### src/rtl/countdown_ctrl_if.sv
// Control/status bundle between the countdown sequencer and its surroundings.
// The master drives the pulses and the preset. The slave (countdown_ctrl) drives the
// digits and status flags.
interface countdown_ctrl_if;

    logic       start_p;
    logic       pause_p;
    logic       clear_p;
    logic [3:0] preset_h;
    logic [3:0] preset_l;
    logic [3:0] TimeH;
    logic [3:0] TimeL;
    logic       tick;
    logic       running;
    logic       done;

    modport master (
        output start_p,
        output pause_p,
        output clear_p,
        output preset_h,
        output preset_l,
        input  TimeH,
        input  TimeL,
        input  tick,
        input  running,
        input  done
    );

    modport slave (
        input  start_p,
        input  pause_p,
        input  clear_p,
        input  preset_h,
        input  preset_l,
        output TimeH,
        output TimeL,
        output tick,
        output running,
        output done
    );

endinterface

### src/rtl/countdown_ctrl.sv
// Two-digit BCD countdown sequencer with a start/pause/clear state machine.
// It steps the count down once every TICK_DIV cycles spent in RUN.
// It feeds the seven-segment digit inputs and raises done when the count reaches 00.
module countdown_ctrl #(
    parameter int unsigned TICK_DIV = 50000000,
    parameter int unsigned CNT_W    = 26
) (
    input logic            clock,
    input logic            reset,
    countdown_ctrl_if.slave bus
);

    typedef enum logic [1:0] {
        StIdle,
        StRun,
        StPause,
        StDone
    } state_e;

    localparam logic [CNT_W-1:0] PrescLast = CNT_W'(TICK_DIV - 1);

    state_e           state_q, state_d;
    logic [CNT_W-1:0] presc_q, presc_d;
    logic [3:0]       time_h_q, time_h_d;
    logic [3:0]       time_l_q, time_l_d;
    logic             tick_q, tick_d;
    logic             running_q, running_d;
    logic             done_q, done_d;

    logic [3:0] pre_h, pre_l;
    logic       pre_zero;
    logic [3:0] dec_h, dec_l;
    logic       dec_zero;
    logic       presc_last;

    function automatic logic [3:0] clamp_bcd(input logic [3:0] d);
        return (d > 4'd9) ? 4'd9 : d;
    endfunction

    // Clamp the preset to legal BCD and flag the 00 start value.
    always_comb begin : preset_clamp
        pre_h    = clamp_bcd(bus.preset_h);
        pre_l    = clamp_bcd(bus.preset_l);
        pre_zero = (pre_h == 4'd0) && (pre_l == 4'd0);
    end

    // One BCD step down. RUN never holds 00, so the tens borrow cannot underflow.
    always_comb begin : bcd_decrement
        dec_h = time_h_q;
        dec_l = time_l_q;
        if (time_l_q != 4'd0) begin
            dec_l = time_l_q - 4'd1;
        end else begin
            dec_l = 4'd9;
            dec_h = time_h_q - 4'd1;
        end
        dec_zero   = (dec_h == 4'd0) && (dec_l == 4'd0);
        presc_last = (presc_q == PrescLast);
    end

    // Next-state logic. clear_p outranks everything, and the tick beats a pause on the same edge.
    always_comb begin : next_state
        state_d  = state_q;
        presc_d  = presc_q;
        time_h_d = time_h_q;
        time_l_d = time_l_q;
        tick_d   = 1'b0;

        if (bus.clear_p) begin
            state_d  = StIdle;
            presc_d  = '0;
            time_h_d = pre_h;
            time_l_d = pre_l;
        end else begin
            case (state_q)
                StIdle: begin
                    presc_d  = '0;
                    time_h_d = pre_h;
                    time_l_d = pre_l;
                    if (bus.start_p) begin
                        state_d = pre_zero ? StDone : StRun;
                    end
                end
                StRun: begin
                    if (presc_last) begin
                        presc_d  = '0;
                        tick_d   = 1'b1;
                        time_h_d = dec_h;
                        time_l_d = dec_l;
                        if (dec_zero) begin
                            state_d = StDone;
                        end else if (bus.pause_p) begin
                            state_d = StPause;
                        end
                    end else begin
                        presc_d = presc_q + CNT_W'(1);
                        if (bus.pause_p) begin
                            state_d = StPause;
                        end
                    end
                end
                StPause: begin
                    // Prescaler stays frozen so RUN time before the next tick is preserved.
                    if (bus.start_p || bus.pause_p) begin
                        state_d = StRun;
                    end
                end
                StDone: begin
                    time_h_d = 4'd0;
                    time_l_d = 4'd0;
                end
                default: begin
                    state_d = StIdle;
                end
            endcase
        end

        running_d = (state_d == StRun);
        done_d    = (state_d == StDone);
    end

    // State and output registers. Reset is asynchronous and active low.
    always_ff @(posedge clock or negedge reset) begin : regs
        if (!reset) begin
            state_q   <= StIdle;
            presc_q   <= '0;
            time_h_q  <= 4'd0;
            time_l_q  <= 4'd0;
            tick_q    <= 1'b0;
            running_q <= 1'b0;
            done_q    <= 1'b0;
        end else begin
            state_q   <= state_d;
            presc_q   <= presc_d;
            time_h_q  <= time_h_d;
            time_l_q  <= time_l_d;
            tick_q    <= tick_d;
            running_q <= running_d;
            done_q    <= done_d;
        end
    end

    assign bus.TimeH   = time_h_q;
    assign bus.TimeL   = time_l_q;
    assign bus.tick    = tick_q;
    assign bus.running = running_q;
    assign bus.done    = done_q;

    // Digits stay BCD, and running and done are never high together.
    a_bcd_range : assert property (@(posedge clock) disable iff (!reset)
        (time_h_q <= 4'd9) && (time_l_q <= 4'd9));
    a_status_excl : assert property (@(posedge clock) disable iff (!reset)
        !(running_q && done_q));

endmodule

### src/flat_wrapper.sv
// flat-port wrapper written by rule: the top's interface ports become plain ports
module countdown_ctrl_flat 
#(
    parameter int unsigned TICK_DIV = 50000000,
    parameter int unsigned CNT_W    = 26
)
  (clock, reset, bus_start_p, bus_pause_p, bus_clear_p, bus_preset_h, bus_preset_l, bus_TimeH, bus_TimeL, bus_tick, bus_running, bus_done);
  countdown_ctrl_if bus_i ();
  input logic clock;
  input logic reset;
  input wire logic [$bits(bus_i.start_p)-1:0] bus_start_p;
  input wire logic [$bits(bus_i.pause_p)-1:0] bus_pause_p;
  input wire logic [$bits(bus_i.clear_p)-1:0] bus_clear_p;
  input wire logic [$bits(bus_i.preset_h)-1:0] bus_preset_h;
  input wire logic [$bits(bus_i.preset_l)-1:0] bus_preset_l;
  output wire logic [$bits(bus_i.TimeH)-1:0] bus_TimeH;
  output wire logic [$bits(bus_i.TimeL)-1:0] bus_TimeL;
  output wire logic [$bits(bus_i.tick)-1:0] bus_tick;
  output wire logic [$bits(bus_i.running)-1:0] bus_running;
  output wire logic [$bits(bus_i.done)-1:0] bus_done;
  assign bus_i.start_p = bus_start_p;
  assign bus_i.pause_p = bus_pause_p;
  assign bus_i.clear_p = bus_clear_p;
  assign bus_i.preset_h = bus_preset_h;
  assign bus_i.preset_l = bus_preset_l;
  assign bus_TimeH = bus_i.TimeH;
  assign bus_TimeL = bus_i.TimeL;
  assign bus_tick = bus_i.tick;
  assign bus_running = bus_i.running;
  assign bus_done = bus_i.done;
  countdown_ctrl #(.TICK_DIV(TICK_DIV), .CNT_W(CNT_W)) u_core (.clock(clock), .reset(reset), .bus(bus_i));
endmodule
### config.mk
export PLATFORM = asap7
export DESIGN_NAME = countdown_ctrl_flat
export DESIGN_NICKNAME = d
export VERILOG_FILES = /design/src/rtl/countdown_ctrl_if.sv /design/src/rtl/countdown_ctrl.sv /design/src/flat_wrapper.sv
export SDC_FILE = /design/constraint.sdc
export NUM_CORES = 1
export LEC_CHECK = 0
export BUFFER_PORTS_ARGS = -buffer_cell BUFx4_ASAP7_75t_R
export CAP_MARGIN = 20
export CORE_MARGIN = 1
export CORE_UTILIZATION = 35
export CORNER = WC
export CTS_CLUSTER_DIAMETER = 10
export DETAILED_ROUTE_END_ITERATION = 8
export SETUP_SLACK_MARGIN = 30.0
export SLEW_MARGIN = 30
export SYNTH_ARGS = -nofsm -noshare
export SYNTH_HDL_FRONTEND = slang
export SYNTH_SLANG_ARGS = --single-unit
### constraint.sdc
# times in ps, capacitances in fF
create_clock -name clock -period 720 [get_ports clock]
set_input_delay 180 -clock clock [delete_from_list [all_inputs] [get_ports clock]]
set_output_delay 180 -clock clock [all_outputs]
set_load 1 [all_outputs]
### asap7_excerpts/config.mk
# Excerpt of asap7/config.mk
# The design's config.mk overrides what is set with ?=.
export DONT_USE_CELLS          = *x1p*_ASAP7* *xp*_ASAP7*
export DONT_USE_CELLS          += SDF* ICG*
export IO_PLACER_H             ?= M4
export IO_PLACER_V             ?= M5
export PLACE_DENSITY ?= 0.60
export MIN_ROUTING_LAYER       ?= M2
export MIN_CLK_ROUTING_LAYER   ?= M4
export MAX_ROUTING_LAYER       ?= M7
### asap7_excerpts/tech.lef
# Excerpt of asap7/lef/asap7_tech_1x_201209.lef
LAYER M1
  TYPE ROUTING ;
  DIRECTION VERTICAL ;
  PITCH 0.036 ;
  WIDTH 0.018 ;
END M1
LAYER M2
  TYPE ROUTING ;
  DIRECTION HORIZONTAL ;
  WIDTH 0.018 ;
  PITCH 0.045 0.036 ;
END M2
LAYER M3
  TYPE ROUTING ;
  DIRECTION VERTICAL ;
  PITCH 0.036 ;
  WIDTH 0.018 ;
END M3
LAYER M4
  TYPE ROUTING ;
  DIRECTION HORIZONTAL ;
  PITCH 0.048 ;
  WIDTH 0.024 ;
END M4
LAYER M5
  TYPE ROUTING ;
  DIRECTION VERTICAL ;
  PITCH 0.048 ;
  WIDTH 0.024 ;
END M5
LAYER M6
  TYPE ROUTING ;
  DIRECTION HORIZONTAL ;
  PITCH 0.064 ;
  WIDTH 0.032 ;
END M6
LAYER M7
  TYPE ROUTING ;
  DIRECTION VERTICAL ;
  PITCH 0.064 ;
  WIDTH 0.032 ;
  TYPE ROUTING ;
  DIRECTION VERTICAL ;
END M7
# Excerpt of asap7/lef/asap7sc7p5t_28_R_1x_220121a.lef
SITE asap7sc7p5t
  CLASS CORE ;
  SIZE 0.054 BY 0.270 ;
END asap7sc7p5t
### asap7_excerpts/setRC.tcl
# Excerpt of asap7/setRC.tcl
# kohm/um and fF/um, for estimates until the routed wires are extracted.
set_layer_rc -layer M2 -resistance 4.62311E-02 -capacitance 1.84542E-01
set_layer_rc -layer M3 -resistance 3.63251E-02 -capacitance 1.53955E-01
set_layer_rc -layer M4 -resistance 2.03083E-02 -capacitance 1.89434E-01
set_layer_rc -layer M5 -resistance 1.93005E-02 -capacitance 1.71593E-01
set_layer_rc -layer M6 -resistance 1.18619E-02 -capacitance 1.76146E-01
set_layer_rc -layer M7 -resistance 1.25311E-02 -capacitance 1.47030E-01
set_wire_rc -signal -resistance 3.23151E-02 -capacitance 1.73323E-01
set_wire_rc -clock -resistance 5.13971E-02 -capacitance 1.44549E-01
### asap7_excerpts/cells.lib
/* Excerpt of the cell library that the flow read, with its values unchanged. It holds, for a
   selection of cell families, the type with the most total area after synthesis (run 1). It also
   covers part of the worst setup path after synthesis (run 1). Some of that path's arcs have their
   delay table, in full. All files have the units and conditions of the first. Everything else is
   left out. */
/* asap7/lib/NLDM/asap7sc7p5t_INVBUF_RVT_SS_nldm_220122.lib.gz */
library (asap7sc7p5t_INVBUF_RVT_SS_nldm_211120) {
  delay_model : table_lookup;
  capacitive_load_unit (1,ff);
  leakage_power_unit : "1pW";
  time_unit : "1ps";
  voltage_unit : "1V";
  nom_temperature : 100;
  nom_voltage : 0.63;
  operating_conditions (PVT_0P63V_100C) {
    process : 1;
    temperature : 100;
    voltage : 0.63;
  }
  lu_table_template (delay_template_7x7_x1) {
    variable_1 : input_net_transition;
    variable_2 : total_output_net_capacitance;
  }
  cell (BUFx3_ASAP7_75t_R) {
    area : 0.08748;
    pin (Y) {
      direction : output;
      function : "A";
      timing () {
        related_pin : "A";
        timing_sense : positive_unate;
        timing_type : combinational;
        cell_fall (delay_template_7x7_x1) {
          index_1 ("5, 10, 20, 40, 80, 160, 320");
          index_2 ("1.44, 2.88, 5.76, 11.52, 23.04, 46.08, 92.16");
          values ( \
            "24.8193, 28.1881, 33.8516, 43.8214, 62.7618, 100.097, 174.548", \
            "26.432, 29.8185, 35.4588, 45.4512, 64.3912, 101.754, 176.216", \
            "30.0864, 33.4763, 39.1304, 49.1311, 68.0859, 105.434, 179.877", \
            "37.0392, 40.4033, 46.0787, 56.0753, 74.8951, 112.239, 186.67", \
            "47.6339, 51.3206, 57.2445, 67.4644, 86.3942, 123.388, 197.774", \
            "61.529, 65.5229, 72.0153, 82.5057, 101.724, 138.992, 212.794", \
            "79.2514, 83.8899, 91.0093, 102.165, 121.673, 158.937, 233.361" \
          );
        }
      }
    }
    pin (A) {
      direction : input;
      capacitance : 0.587707;
      rise_capacitance : 0.587656;
      fall_capacitance : 0.587707;
    }
  }
}
/* asap7/lib/NLDM/asap7sc7p5t_OA_RVT_SS_nldm_211120.lib.gz */
library (asap7sc7p5t_OA_RVT_SS_nldm_211120) {
  cell (OAI21x1_ASAP7_75t_R) {
    area : 0.11664;
    leakage_power () {
      value : 1909.21;
    }
    pin (Y) {
      direction : output;
      function : "(!A1 * !A2) + (!B)";
    }
    pin (A1) {
      direction : input;
      capacitance : 1.02824;
      rise_capacitance : 1.02824;
      fall_capacitance : 1.01848;
    }
    pin (A2) {
      direction : input;
      capacitance : 0.874367;
      rise_capacitance : 0.874367;
      fall_capacitance : 0.872499;
    }
    pin (B) {
      direction : input;
      capacitance : 1.16756;
      rise_capacitance : 1.16664;
      fall_capacitance : 1.16756;
    }
  }
}
/* asap7/lib/NLDM/asap7sc7p5t_SEQ_RVT_SS_nldm_220123.lib */
library (asap7sc7p5t_SEQ_RVT_SS_nldm_220123) {
  cell (DFFASRHQNx1_ASAP7_75t_R) {
    area : 0.37908;
    leakage_power () {
      value : 4004.39;
    }
    pin (QN) {
      direction : output;
      function : "IQN";
    }
    pin (CLK) {
      direction : input;
      capacitance : 0.433982;
      rise_capacitance : 0.433982;
      fall_capacitance : 0.433396;
    }
    pin (D) {
      direction : input;
      capacitance : 0.527811;
      rise_capacitance : 0.527811;
      fall_capacitance : 0.521693;
    }
    pin (RESETN) {
      direction : input;
      capacitance : 0.704025;
      rise_capacitance : 0.704025;
      fall_capacitance : 0.701066;
    }
    pin (SETN) {
      direction : input;
      capacitance : 1.02641;
      rise_capacitance : 1.02641;
      fall_capacitance : 1.0259;
    }
    ff (IQN,IQNN) {
      clear : "!SETN";
      clocked_on : "CLK";
      next_state : "!D";
      preset : "!RESETN";
    }
  }
}
/* asap7/lib/NLDM/asap7sc7p5t_SIMPLE_RVT_SS_nldm_211120.lib.gz */
library (asap7sc7p5t_SIMPLE_RVT_SS_nldm_211120) {
  lu_table_template (delay_template_7x7_x1) {
    variable_1 : input_net_transition;
    variable_2 : total_output_net_capacitance;
  }
  cell (AND3x1_ASAP7_75t_R) {
    area : 0.08748;
    leakage_power () {
      value : 1507.8;
    }
    pin (Y) {
      direction : output;
      function : "(A * B * C)";
    }
    pin (A) {
      direction : input;
      capacitance : 0.548668;
      rise_capacitance : 0.547046;
      fall_capacitance : 0.548668;
    }
    pin (B) {
      direction : input;
      capacitance : 0.511133;
      rise_capacitance : 0.511133;
      fall_capacitance : 0.501984;
    }
    pin (C) {
      direction : input;
      capacitance : 0.510343;
      rise_capacitance : 0.510343;
      fall_capacitance : 0.499426;
    }
  }
  cell (NAND2x1_ASAP7_75t_R) {
    area : 0.08748;
    pin (Y) {
      direction : output;
      function : "(!A) + (!B)";
      timing () {
        related_pin : "B";
        timing_sense : negative_unate;
        timing_type : combinational;
        cell_rise (delay_template_7x7_x1) {
          index_1 ("5, 10, 20, 40, 80, 160, 320");
          index_2 ("0.72, 1.44, 2.88, 5.76, 11.52, 23.04, 46.08");
          values ( \
            "12.3744, 17.2705, 26.6898, 45.2205, 82.0822, 155.694, 302.851", \
            "13.9611, 18.9133, 28.3629, 46.9443, 83.8282, 157.491, 304.64", \
            "17.548, 22.3197, 31.8669, 50.5575, 87.4359, 161.049, 308.168", \
            "23.1055, 29.3877, 39.2225, 57.8283, 94.6082, 168.332, 315.63", \
            "30.7731, 39.3122, 52.6255, 72.7843, 109.539, 182.741, 330.503", \
            "41.2719, 53.0757, 71.5333, 99.1841, 140.36, 213.306, 360.3", \
            "56.4957, 71.9807, 96.7436, 134.789, 192.036, 275.345, 422.132" \
          );
        }
      }
    }
    pin (A) {
      direction : input;
      capacitance : 0.924899;
      rise_capacitance : 0.924899;
      fall_capacitance : 0.89242;
    }
    pin (B) {
      direction : input;
      capacitance : 0.924444;
      rise_capacitance : 0.924352;
      fall_capacitance : 0.924444;
    }
  }
  cell (OR4x1_ASAP7_75t_R) {
    area : 0.10206;
    leakage_power () {
      value : 1032.95;
    }
    pin (Y) {
      direction : output;
      function : "(A) + (B) + (C) + (D)";
    }
    pin (A) {
      direction : input;
      capacitance : 0.553988;
      rise_capacitance : 0.553988;
      fall_capacitance : 0.55117;
    }
    pin (B) {
      direction : input;
      capacitance : 0.50988;
      rise_capacitance : 0.503481;
      fall_capacitance : 0.50988;
    }
    pin (C) {
      direction : input;
      capacitance : 0.505853;
      rise_capacitance : 0.497947;
      fall_capacitance : 0.505853;
    }
    pin (D) {
      direction : input;
      capacitance : 0.524946;
      rise_capacitance : 0.515291;
      fall_capacitance : 0.524946;
    }
  }
  cell (OR5x1_ASAP7_75t_R) {
    area : 0.11664;
    pin (Y) {
      direction : output;
      function : "(A) + (B) + (C) + (D) + (E)";
      timing () {
        related_pin : "E";
        timing_sense : positive_unate;
        timing_type : combinational;
        cell_fall (delay_template_7x7_x1) {
          index_1 ("5, 10, 20, 40, 80, 160, 320");
          index_2 ("0.72, 1.44, 2.88, 5.76, 11.52, 23.04, 46.08");
          values ( \
            "70.6392, 77.7301, 88.9244, 106.953, 137.914, 195.008, 306.718", \
            "71.802, 78.8959, 90.0949, 108.141, 139.049, 196.184, 307.888", \
            "73.7134, 80.7947, 91.9709, 110.042, 140.961, 198.074, 309.776", \
            "76.7967, 83.8743, 95.0801, 113.129, 144.065, 201.161, 312.884", \
            "81.9727, 89.0235, 100.183, 118.266, 149.24, 206.321, 318.036", \
            "88.1221, 95.5176, 107.078, 125.597, 156.849, 214.146, 325.878", \
            "95.083, 102.879, 114.881, 134.086, 166.15, 224.027, 336.241" \
          );
        }
      }
    }
    pin (A) {
      direction : input;
      capacitance : 0.483058;
      rise_capacitance : 0.483058;
      fall_capacitance : 0.480976;
    }
    pin (B) {
      direction : input;
      capacitance : 0.434739;
      rise_capacitance : 0.428503;
      fall_capacitance : 0.434739;
    }
    pin (C) {
      direction : input;
      capacitance : 0.433194;
      rise_capacitance : 0.425076;
      fall_capacitance : 0.433194;
    }
    pin (D) {
      direction : input;
      capacitance : 0.434474;
      rise_capacitance : 0.424912;
      fall_capacitance : 0.434474;
    }
    pin (E) {
      direction : input;
      capacitance : 0.47167;
      rise_capacitance : 0.461119;
      fall_capacitance : 0.47167;
    }
  }
  cell (XOR2x2_ASAP7_75t_R) {
    area : 0.16038;
    leakage_power () {
      value : 3291.53;
    }
    pin (Y) {
      direction : output;
      function : "(A * !B) + (!A * B)";
    }
    pin (A) {
      direction : input;
      capacitance : 0.847255;
      rise_capacitance : 0.783507;
      fall_capacitance : 0.847255;
    }
    pin (B) {
      direction : input;
      capacitance : 0.901156;
      rise_capacitance : 0.901156;
      fall_capacitance : 0.893152;
    }
  }
}
### Word level (Yosys, flattened, before mapping)

Index checks and enable logic that the tools add are counted.

* multipliers: 0
* multiplexer cells: 24
* reduce and logical (&&, ||, !) cells: 12
* bitwise logic cells: 0
* divide/modulo/power cells: 0
* equal/unequal tests: 7
* $lt $le $gt $ge: 2
* shift-type cells: 0
* add/sub/neg operators: 3

Operators with widths (number)
* $mux W26: 2
* $pmux W26 S2: 1
* $mux W4: 8
* $add A26 B1 Y26 const B: 1
* $eq A26 B26 Y1 const B: 1
* $pmux W4 S3: 2
* $logic_not A4 Y1: 4
* $mux W2: 7
* $gt A4 B4 Y1 const B: 2
* $reduce_bool A4 Y1: 2
* $sub A4 B1 Y4 const B: 2
* $eq A2 B2 Y1 const B: 3
* $pmux W2 S3: 1
* $eq A2 B1 Y1 const B: 2
* $mux W1: 3
* $ne A3 B2 Y1 const B: 1
* $reduce_bool A3 Y1: 1
* $logic_and A1 B1 Y1: 2
* $logic_not A2 Y1: 1
* $reduce_and A2 Y1: 1
* $logic_or A1 B1 Y1: 1

* bits in latches: 0
* register bits: 39
* word-level logic and storage cells: 55
* memory bits (read-only): 0
* memory bits (writable): 0
* input bits: 13
* memories kept: 0

### Logic depth before layout (Yosys ltp)

Gate-level depths: netlist (run 1).

* word-level depth: 9
* mapped depth: 8

### Worst setup path before layout (run 1)

OpenSTA, ideal clock, no wires.

* kind: input to register
* start: input bus_clear_p
* end: register u_core.presc_q[16]
* arrival time: 537.5 ps
* setup slack: 149.5 ps
* stages on the path: 8
* path through: BUFx3 -> NOR2x1 -> OR5x1 -> BUFx3 -> OR5x1 -> NAND2x1 -> OA211x2 -> BUFx3

* cells in the longest elaborated chain, start to end: 1
* elaborated cells between the ends (all ways): 2
* those cells by class: mux: 1; reduce/logical: 1

Ends and longest elaborated chain
* from (decl): line flat_wrapper.sv:13 `input wire logic [$bits(bus_i.clear_p)-1:0] bus_clear_p;`
* $reduce_bool A3 Y1 (no source line) or $mux W26 (tied branches)
* to (signal assigned): line countdown_ctrl.sv:134 `presc_q <= presc_d;`
* to (decl): line countdown_ctrl.sv:23 `logic [CNT_W-1:0] presc_q, presc_d;`

Several ways; a longest one is shown, not always the timed one.
A chain may end at the register's enable or synchronous reset.

### Worst setup path in the final report (run 1)

* start: register u_core.presc_q[0]
* end: register u_core.time_h_q[1] (netlist: u_core.bus.TimeH[1])

* cells in the longest elaborated chain, start to end: 3

Ends and longest elaborated chain
* $eq A26 B26 Y1: line countdown_ctrl.sv:58 `presc_last = (presc_q == PrescLast);`
* $ne A3 B2 Y1 (no source line)
* $reduce_and A2 Y1 (no source line)
* to (signal assigned): line countdown_ctrl.sv:135 `time_h_q <= time_h_d;`
* to (decl): line countdown_ctrl.sv:24 `logic [3:0] time_h_q, time_h_d;`

No other way between the ends.

### Cells and area after synthesis (run 1), for the excerpt's cell types

Instances and area
* DFFASRHQNx1: number 39, area of all instances 14.784 um^2
* AND3x1: number 19, area of all instances 1.662 um^2
* OR4x1: number 13, area of all instances 1.327 um^2
* OAI21x1: number 11, area of all instances 1.283 um^2
* XOR2x2: number 8, area of all instances 1.283 um^2
* NAND2x1: number 13, area of all instances 1.137 um^2
* OR5x1: number 7, area of all instances 0.816 um^2
* BUFx3: number 9, area of all instances 0.787 um^2
* types not in the excerpt (26): number 119, area of all instances 10.818 um^2
* all cells: number 238, area of all instances 33.898 um^2

### Cell delays on the worst setup path before layout (run 1)

OpenSTA, ideal clock, no wires.

* kind: input to register
* input arrival: 180.0 ps

Arc by arc
* BUFx3: arc A->Y, edge in and out rise->rise, slew at the input 0.0 ps, load capacitance 4.71 fF, cell delay 27.9 ps
* NOR2x1: arc A->Y, edge in and out rise->fall, slew at the input 28.6 ps, load capacitance 6.13 fF, cell delay 47.4 ps
* OR5x1: arc C->Y, edge in and out fall->fall, slew at the input 69.3 ps, load capacitance 0.59 fF, cell delay 77.0 ps
* BUFx3: arc A->Y, edge in and out fall->fall, slew at the input 25.1 ps, load capacitance 5.65 fF, cell delay 40.7 ps
* OR5x1: arc E->Y, edge in and out fall->fall, slew at the input 26.2 ps, load capacitance 1.43 fF, cell delay 81.6 ps
* NAND2x1: arc B->Y, edge in and out fall->rise, slew at the input 34.5 ps, load capacitance 0.36 fF, cell delay 18.7 ps
* OA211x2: arc B->Y, edge in and out rise->rise, slew at the input 25.8 ps, load capacitance 0.59 fF, cell delay 40.5 ps
* BUFx3: arc A->Y, edge in and out rise->rise, slew at the input 17.4 ps, load capacitance 0.53 fF, cell delay 23.8 ps

* arrival time: 537.5 ps
* required time: 687.0 ps
* setup slack: 149.5 ps

==> impl_metrics.tcl, run 1 <==
set metrics [dict create \
    status "completed" \
    ys_seq_elements 39 \
    synth.area.top_cells "DFFASRHQNx1 (44%), AND3x1 (4.9%), OR4x1 (3.9%), OR3x1 (3.9%), OAI21x1 (3.8%)" \
    leakagePower_nw 378 \
    rsz0062_at_grt "no" \
    drc 0 \
    peakVddDrop_uv 941 \
    detail-route-antenna-nets 0 \
    synth_compound_area_share_pct 16.1 \
    cp.depth 5 \
    worstPathArrival_ps 605 \
    hold_class "flop to flop" \
    totalWireLength_um 627 \
    cts.clk_slew.worst_paths_ps 55 \
    cts_resized 0 \
    synth_comb_area_leader "simple AND/OR/NAND/NOR gates" \
    crit_buf_inv 0 \
    async_reset_ff_share_pct 100 \
    clk_latency_ps 80 \
    wl_m2_um 252 \
    synth_largest_area_cell "DFFASRHQNx1" \
    max_stage_delay_ps 124 \
    dieArea_um2 140 \
    critPathCapture "u_core.bus.TimeH[1]" \
    worstMarginPinSlew_ps 143 \
    fin_skew_ps 10.3 \
    route.m3.wl_um 310 \
    cts-root-buf "BUFx2" \
    die_h_um 11.8 \
    post-route-min-period_ps 554 \
    post-dp-hpwl_um 452 \
    dp_cells 359 \
    regToRegSetupSlack_ps 166 \
    layout-drive-gt1-share_pct 28.1 \
    syn_area_per_cell_um2 0.142 \
    routabilityCongestion 0.505 \
    final_max_slew_viol_count 0 \
    r2r_end "u_core.bus.TimeH[1]" \
    nets 307 \
    setup_viol_count_final 0 \
    postCtsSetupRepairBufs 0 \
    grt_first_pass_wirelength_mm 1.03 \
    startpoint "u_core.presc_q[0]" \
    core_area_um2 95.0 \
    maxSlewHeadroom_pct 55.3 \
    post-route-util_pct 41.7 \
    p_total_w 0.0000856 \
    fmax_mhz 1800 \
    rr_worst_depth 5 \
    cts_buffer_depth 2 \
    fin_crit_sh_pct 77.0 \
    wl_m4_um 47 \
    critPathKind "flop to flop" \
    port_buffers 23 \
    power_density_mw_per_mm2 2160 \
    timing.rr.start "u_core.presc_q[0]" \
    synthCells 238 \
    ys_types 34 \
    required_ps 770 \
    path_delay_family "simple AND/OR/NAND/NOR gates" \
    num_io_pins 24 \
    crit_top_cell "OR5x1" \
    crit_slowest_cell "DFFASRHQNx1" \
    numCtsBuffers 5 \
    netlist_area_um2 33.9 \
    drtIter0Drc 41 \
    yosysSeqAreaShare_pct 43.6 \
    gr-total-overflow 0 \
    hold_buffers 0 \
    worstSetupEndpointType "flop" \
    routed-via-count 2377 \
    synthTopCellsByCount "DFFASRHQNx1 (39), INVx1 (22), AND3x1 (19)" \
    syn_to_final_growth_pct 16.9 \
    cts_tree "done" \
    synthMostInstantiatedCell "DFFASRHQNx1" \
    cp_max_fo 9 \
    synthFlopType "DFFASRHQNx1" \
    start_util_pct 35.7 \
    synth-simple-area-share_pct 28.7 \
    synth_adder_area_share_pct 0 \
    antennaDiodeCount 0 \
    start_kind "flop" \
    maxCapViolations 0 \
    grt_max_degree 40 \
    grt_use_total_pct 5.67 \
    finalNonFillerCells 367 \
    hold_violations 0 \
    yosysWarningCount 1 \
    synth_top_area_share_pct 43.6 \
    rows 36 \
    htreeDepth 2 \
    synth-xor-area-share_pct 5.20 \
    wl_per_cell_um 1.71 \
    cts_sinks 39 \
    fin_tns_setup_ps 0 \
    vias_per_cell 6.48 \
    die_w_um 11.8 \
    firstDrtPassIters 4 \
    grt_pass1_vias 2199 \
    cp_cell_sequence "OR4x2 > OR5x1 > OR5x1 > NAND2x2 > OA21x2" \
]
## kinds of logic (layout without fill, tap and decap cells)
family	after synthesis	count (layout)
AOI/OAI and AO/OA	49	49
xor gates and xnor gates	11	11
buffers and inverters	35	54
DFF	39	39
other	1	39
and+or+nand+nor	103	103
## area by class of cell
class / count / area [µm²]
clock buffers: 8 / 0.714
fillers: 496 / 55.4
inverters: 23 / 1.02
multi-input cells: 163 / 16.9
flip-flops and latches: 39 / 14.8
well taps: 72 / 2.10
tie cells: 39 / 1.71
repair buffers: 23 / 2.35
## flip-flops by register name, indices dropped and copies added, names as in the netlist
signal              count
u_core.bus.done         1
u_core.bus.tick         1
u_core.presc_q         26
u_core.bus.TimeL        4
u_core.bus.running      1
u_core.bus.TimeH        4
u_core.state_q          2
## metrics by stage
step	worst slack, ps	cell area, µm²	hold slack (ps)
after floorplan	149	35.6	99.7
after global placement	120	38.9	105
after detailed placement	116	38.9	106
after CTS	164	39.6	105
after global routing	147	39.6	110
final	166	39.6	105
## placed cells by master, fill, tap and decap left out
master / n
AND3x1: 19
INVx2: 1
AO22x2: 6
OR5x1: 7
OA21x2: 10
OR5x2: 2
AND2x2: 12
INVx1: 22
AO21x2: 1
BUFx4: 23
NAND2x2: 1
NAND2x1: 13
AOI21x1: 1
AND5x1: 2
BUFx10: 1
BUFx2: 7
OR4x1: 13
AO21x1: 11
AO221x1: 1
AO32x1: 5
AO22x1: 1
XOR2x2: 8
XNOR2x2: 3
OAI21x1: 11
OA211x2: 2
OR3x1: 15
DFFASRHQNx1: 39
NOR2x1: 11
OR2x2: 5
TIEHIx1: 39
NAND3x1: 1
OR4x2: 1
AND4x1: 1
## metal layers
metal | track usage (%) | share of wire (%) | vias to the layer above
M1 | - | - | 918
M2 | 13.3 | 40 | 1334
M3 | 11.2 | 49 | 111
M4 | 1.60 | 7.5 | 14
M5 | 1.63 | 2.6 | 0
M6 | 0 | 0 | 0
M7 | 0 | 0 | -
## report_power, final
| part | switching (W) | internal, W |
|---|---|---|
| registers | 0.00000284 | 0.0000331 |
| logic | 0.0000104 | 0.0000107 |
| clock network | 0.0000160 | 0.0000122 |
## worst min path at each step
stage                            start            endpoint  slack [ps]  cells past startpoint
finish              u_core.presc_q[23]  u_core.presc_q[23]         105                      2
global route        u_core.presc_q[23]  u_core.presc_q[23]         110                      2
CTS                 u_core.presc_q[23]  u_core.presc_q[23]         105                      2
detailed placement  u_core.presc_q[23]  u_core.presc_q[23]         106                      2
global placement    u_core.presc_q[23]  u_core.presc_q[23]         105                      2
floorplan           u_core.presc_q[23]  u_core.presc_q[23]         100                      2
## worst reg2reg max path, delay by kind of cell, from the launching register on
family | cells | stage delay [ps]
simple gates | 4 | 356
flops | 1 | 124
compound gates | 1 | 47
(Power assumes the default switching activity.)
==> run 2: changes to the inputs <==
==> constraint.sdc (replaced) <==
# times in ps, capacitances in fF
create_clock -name clock -period 485 [get_ports clock]
set_input_delay 121.25 -clock clock [delete_from_list [all_inputs] [get_ports clock]]
set_output_delay 121.25 -clock clock [all_outputs]
set_load 1 [all_outputs]
==> impl_metrics.tcl, run 2 (synthesized netlist as in run 1, its figures left out) <==
set metrics [dict create \
    status "finished with violations" \
    violations "setup timing" \
    rsz0062_at_grt "yes" \
    fin_ws_ps -3.76 \
    final_common_cell "BUFx2" \
    whs_ps 54.4 \
    totalWireLength_um 682 \
    post-dp-hpwl_um 521 \
    num_io_pins 24 \
    top_register "u_core.presc_q" \
    peakVddDrop_uv 959 \
    timing.rr.start "u_core.presc_q[20]" \
    r2r_end "u_core.bus.TimeH[2]" \
    critPathKind "flop to flop" \
    grt_first_pass_wirelength_mm 1.12 \
    start_kind "flop" \
    maxSlewHeadroom_pct 53.1 \
    cts_sinks 39 \
    die_w_um 11.8 \
    drtIter0Drc 70 \
    grt_max_degree 40 \
    clk_latency_ps 83 \
    core_area_um2 95.0 \
    worstPathArrival_ps 569 \
    most-common-layout-cells "BUFx2 (45), DFFASRHQNx1 (39), TIEHIx1 (39)" \
    syn_to_final_growth_pct 29.2 \
    worstMarginPinSlew_ps 150 \
    cts_tree "done" \
    antennaDiodeCount 0 \
    fin_crit_sh_pct 101 \
    cts_buffer_depth 2 \
    start_util_pct 35.7 \
    hold_class "input pin to async pin" \
    post-route-min-period_ps 489 \
    hold_buffers 0 \
    layout-drive-gt1-share_pct 38.8 \
    leakagePower_nw 476 \
    power_density_mw_per_mm2 3030 \
    fin_skew_ps 10.6 \
    routabilityCongestion 0.540 \
    nets 355 \
    dieArea_um2 140 \
    routed-via-count 2573 \
    firstDrtPassIters 4 \
    p_total_w 0.000133 \
    final_max_slew_viol_count 0 \
    setup_viol_count_final 7 \
    fillers 534 \
    hold_violations 0 \
    htreeDepth 2 \
    port_buffers 23 \
    post-route-util_pct 46.1 \
    cts-root-buf "BUFx2" \
    vias_per_cell 6.20 \
    rows 36 \
    largest_register_ffs 26 \
    required_ps 565 \
    fmax_mhz 2050 \
    maxCapViolations 0 \
    regToRegSetupSlack_ps -4 \
    gr-total-overflow 0 \
    worstSetupEndpointType "flop" \
    cts.clk_slew.worst_paths_ps 65 \
    numCtsBuffers 5 \
    drc 0 \
    grt_pass1_vias 2386 \
    detail-route-antenna-nets 0 \
    die_h_um 11.8 \
    cp_max_fo 6 \
    rr_worst_depth 6 \
    wl_per_cell_um 1.64 \
    grt_use_total_pct 6.17 \
]
==> run 2: changes by cell type in the layout (fill, tap and decap cells not counted), moves of 2 or more <==
cell / change
BUFx3: +4
AND2x2: -4
INVx4: +2
AND2x4: +4
BUFx2: +38
BUFx6f: +4
==> run 2: final cells by class <==
class	count	area (µm²)	area share, %
multi-input combinational	163	17.2	39.4
tap	72	2.10	4.79
inverter	23	1.02	2.33
sequential	39	14.8	33.8
clock inverter	2	0.175	0.399
timing repair buffer	71	6.20	14.1
clock buffer	6	0.569	1.30
tie	39	1.71	3.89
==> run 2: timing repair <==
action	in CTS	in global routing
setup buffers	4	6
pin swaps	19	15
setup endpoints to repair	27	30
resized for setup	3	1
==> run 2: worst max path at each step <==
stage                        from                   to  slack [ps]
6_report       u_core.presc_q[20]  u_core.bus.TimeH[2]          -4
5_1_grt        u_core.presc_q[20]  u_core.bus.TimeH[3]         -11
4_1_cts        u_core.presc_q[20]  u_core.bus.TimeH[2]          -4
3_5_place_dp   u_core.presc_q[23]  u_core.bus.TimeH[2]          -4
3_3_place_gp   u_core.presc_q[23]  u_core.bus.TimeH[2]        -0.9
2_1_floorplan   u_core.presc_q[0]   u_core.presc_q[16]         -10
==> run 2: critical path, cell delays in order (launching register included) <==
cell and delay [ps]:
DFFASRHQNx1 112, OR4x1 66, OR5x1 83, OR5x1 103, BUFx3 48, AO21x1 34, AO22x2 39
==> run 2: per-stage QoR <==
| stage | instances | instance area (µm²) | setup slack [ps] | TNS (ps) |
|---|---|---|---|---|
| after detailed placement | 397 | 42.2 | -4.47 | -12.7 |
| after floorplan | 276 | 36.0 | -10.4 | -21.9 |
| after global routing | 415 | 43.8 | -10.5 | -81.6 |
| final | 415 | 43.8 | -3.76 | -17.1 |
| after CTS | 409 | 43.3 | -4.12 | -22.0 |
| after global placement | 397 | 42.2 | -0.916 | -1.93 |
==> run 2: routing by layer <==
metal / track usage (%) / up-vias / wire length (µm)
M2: 14.7 / 1442 / 272
M5: 1.45 / 0 / 11
M3: 12.4 / 106 / 340
M1: - / 1014 / -
M7: 0 / - / 0
M4: 1.54 / 11 / 58
M6: 0 / 0 / 0
==> run 2: where the power goes <==
group / leakage [nW] / switching (W) / internal [W]
combinational: 388 / 0.0000183 / 0.0000190
sequential: 75.5 / 0.00000256 / 0.0000491
clock: 11.8 / 0.0000263 / 0.0000168
total: 476 / 0.0000471 / 0.0000849
==> run 3: changes to the inputs <==
--- a/config.mk
+++ b/config.mk
@@ -8,10 +8,11 @@
 export BUFFER_PORTS_ARGS = -buffer_cell BUFx4_ASAP7_75t_R
 export CAP_MARGIN = 20
 export CORE_MARGIN = 1
-export CORE_UTILIZATION = 35
+export CORE_UTILIZATION = 54
 export CORNER = WC
 export CTS_CLUSTER_DIAMETER = 10
 export DETAILED_ROUTE_END_ITERATION = 8
+export PLACE_DENSITY = 0.78
 export SETUP_SLACK_MARGIN = 30.0
 export SLEW_MARGIN = 30
 export SYNTH_ARGS = -nofsm -noshare
==> impl_metrics.tcl, run 3 (synthesized netlist as in run 1, its figures left out) <==
set metrics [dict create \
    cp.depth 7 \
    crit_slowest_cell "DFFASRHQNx1" \
    power_density_mw_per_mm2 3040 \
    vias_per_cell 6.79 \
    wl_per_cell_um 1.66 \
    grt_max_degree 40 \
    syn_to_final_growth_pct 29.1 \
    grt_pass1_vias 2434 \
    regToRegSetupSlack_ps -2 \
    crit_buf_inv 2 \
    grt-busiest-layer "M2" \
    totalWireLength_um 664 \
    path_delay_family "simple AND/OR/NAND/NOR gates" \
    routed-via-count 2716 \
    start_kind "flop" \
    max_stage_delay_ps 108 \
    hold_violations 0 \
    grt_use_m2_pct 20.3 \
    grt_util_m3_pct 16.5 \
    num_io_pins 24 \
    status "finished with violations" \
    r2r_end "u_core.bus.running" \
    maxCapViolations 0 \
    fin_ws_ps -1.70 \
    rsz0062_at_grt "yes" \
    gr-total-overflow 0 \
    peakVddDrop_uv 1120 \
    cp_max_fo 2 \
    cts-root-buf "BUFx2" \
    critPathKind "flop to flop" \
    antennaDiodeCount 0 \
    die_h_um 9.92 \
    most-common-layout-cells "BUFx2 (42), DFFASRHQNx1 (39), TIEHIx1 (39)" \
    cts_buffer_depth 2 \
    die_w_um 9.92 \
    fin_crit_sh_pct 100 \
    start_util_pct 54.9 \
    dieArea_um2 98.5 \
    required_ps 541 \
    cts_sinks 39 \
    nets 354 \
    fin_skew_ps 8.35 \
    fin_tns_setup_ps -3.19 \
    p_total_w 0.000133 \
    leakagePower_nw 492 \
    worstMarginPinSlew_ps 137 \
    timing.rr.start "u_core.presc_q[22]" \
    drc 0 \
    port_buffers 23 \
    post-dp-hpwl_um 501 \
    numCtsBuffers 5 \
    detail-route-antenna-nets 0 \
    setup_viol_count_final 3 \
    cp_cell_sequence "OR4x1 > OR5x1 > BUFx3 > OR5x2 > OA21x2 > INVx2 > AND2x2" \
    cts.clk_slew.worst_paths_ps 58 \
    violations "setup timing" \
    worstSetupEndpointType "flop" \
    fmax_mhz 2050 \
    post-route-min-period_ps 487 \
    maxSlewHeadroom_pct 57.1 \
    final_common_cell "BUFx2" \
    hold_class "input pin to async pin" \
    grt_use_total_pct 8.56 \
    rows 29 \
    rr_worst_depth 7 \
    drtIter0Drc 74 \
    layout-drive-gt1-share_pct 38.6 \
    core_area_um2 61.7 \
    top_register "u_core.presc_q" \
    grt_first_pass_wirelength_mm 1.10 \
    cts_tree "done" \
    final_max_slew_viol_count 0 \
    clk_latency_ps 81 \
    worstPathArrival_ps 542 \
    largest_register_ffs 26 \
    firstDrtPassIters 4 \
    grt_util_m4_pct 1.86 \
    htreeDepth 2 \
    routabilityCongestion 0.604 \
]
[run 3: cell count changes in the layout (fill, tap and decap cells not counted), sizes merged]
cell and change:
INV -1
[run 3: final cells by class]
| class | instances | area [µm²] |
|---|---|---|
| repair buffers | 70 | 6.28 |
| clock inverters | 1 | 0.0875 |
| inverters | 23 | 1.02 |
| well taps | 58 | 1.69 |
| tie cells | 39 | 1.71 |
| multi-input cells | 163 | 17.5 |
| clock buffers | 7 | 0.642 |
| fillers | 313 | 18.0 |
| flip-flops and latches | 39 | 14.8 |
[run 3: timing repair]
item                                    4_1_cts  5_1_grt
gates resized for setup                       8        7
endpoints found under the setup margin       35       38
hold buffers                                  0        0
setup buffers                                 6        4
endpoints found under the hold margin         0        0
gates cloned                                  0        0
pin swaps                                    12       12
[run 3: worst max-delay path by stage]
| stage | startpoint | endpoint | slack [ps] |
|---|---|---|---|
| after floorplan | u_core.presc_q[0] | u_core.presc_q[16] | -10 |
| after global placement | u_core.presc_q[0] | u_core.bus.TimeH[3] | 5 |
| after detailed placement | u_core.presc_q[0] | u_core.bus.TimeH[2] | 0.9 |
| after CTS | u_core.presc_q[22] | u_core.bus.TimeH[2] | -2 |
| after global routing | u_core.presc_q[22] | u_core.bus.running | -6 |
| final | u_core.presc_q[22] | u_core.bus.running | -2 |
[run 3: where the power goes]
part	switching [W]	internal, W	total, W
clock network	0.0000250	0.0000175	0.0000425
logic	0.0000186	0.0000195	0.0000385
registers	0.00000269	0.0000491	0.0000519
total	0.0000462	0.0000861	0.000133
[run 3: per-stage QoR]
stage | instances | cell area, µm² | hold WS, ps | worst slack, ps | util [%]
finish | 400 | 43.8 | 56.1 | -1.70 | 70.9
global route | 400 | 43.8 | 52.1 | -5.84 | 70.9
CTS | 396 | 43.0 | 57.9 | -1.90 | 69.7
detailed placement | 382 | 41.7 | 109 | 0.890 | 67.5
global placement | 382 | 41.7 | 109 | 4.98 | 67.5
floorplan | 276 | 36.0 | 93.0 | -10.4 | -
[run 3: routing by layer]
metal / vias up / share of wire [%] / wire length (µm)
M7: - / 0 / 0
M6: 0 / 0 / 0
M5: 0 / 4.8 / 32
M4: 36 / 9.6 / 64
M3: 216 / 49 / 324
M2: 1452 / 36 / 242
M1: 1012 / - / -
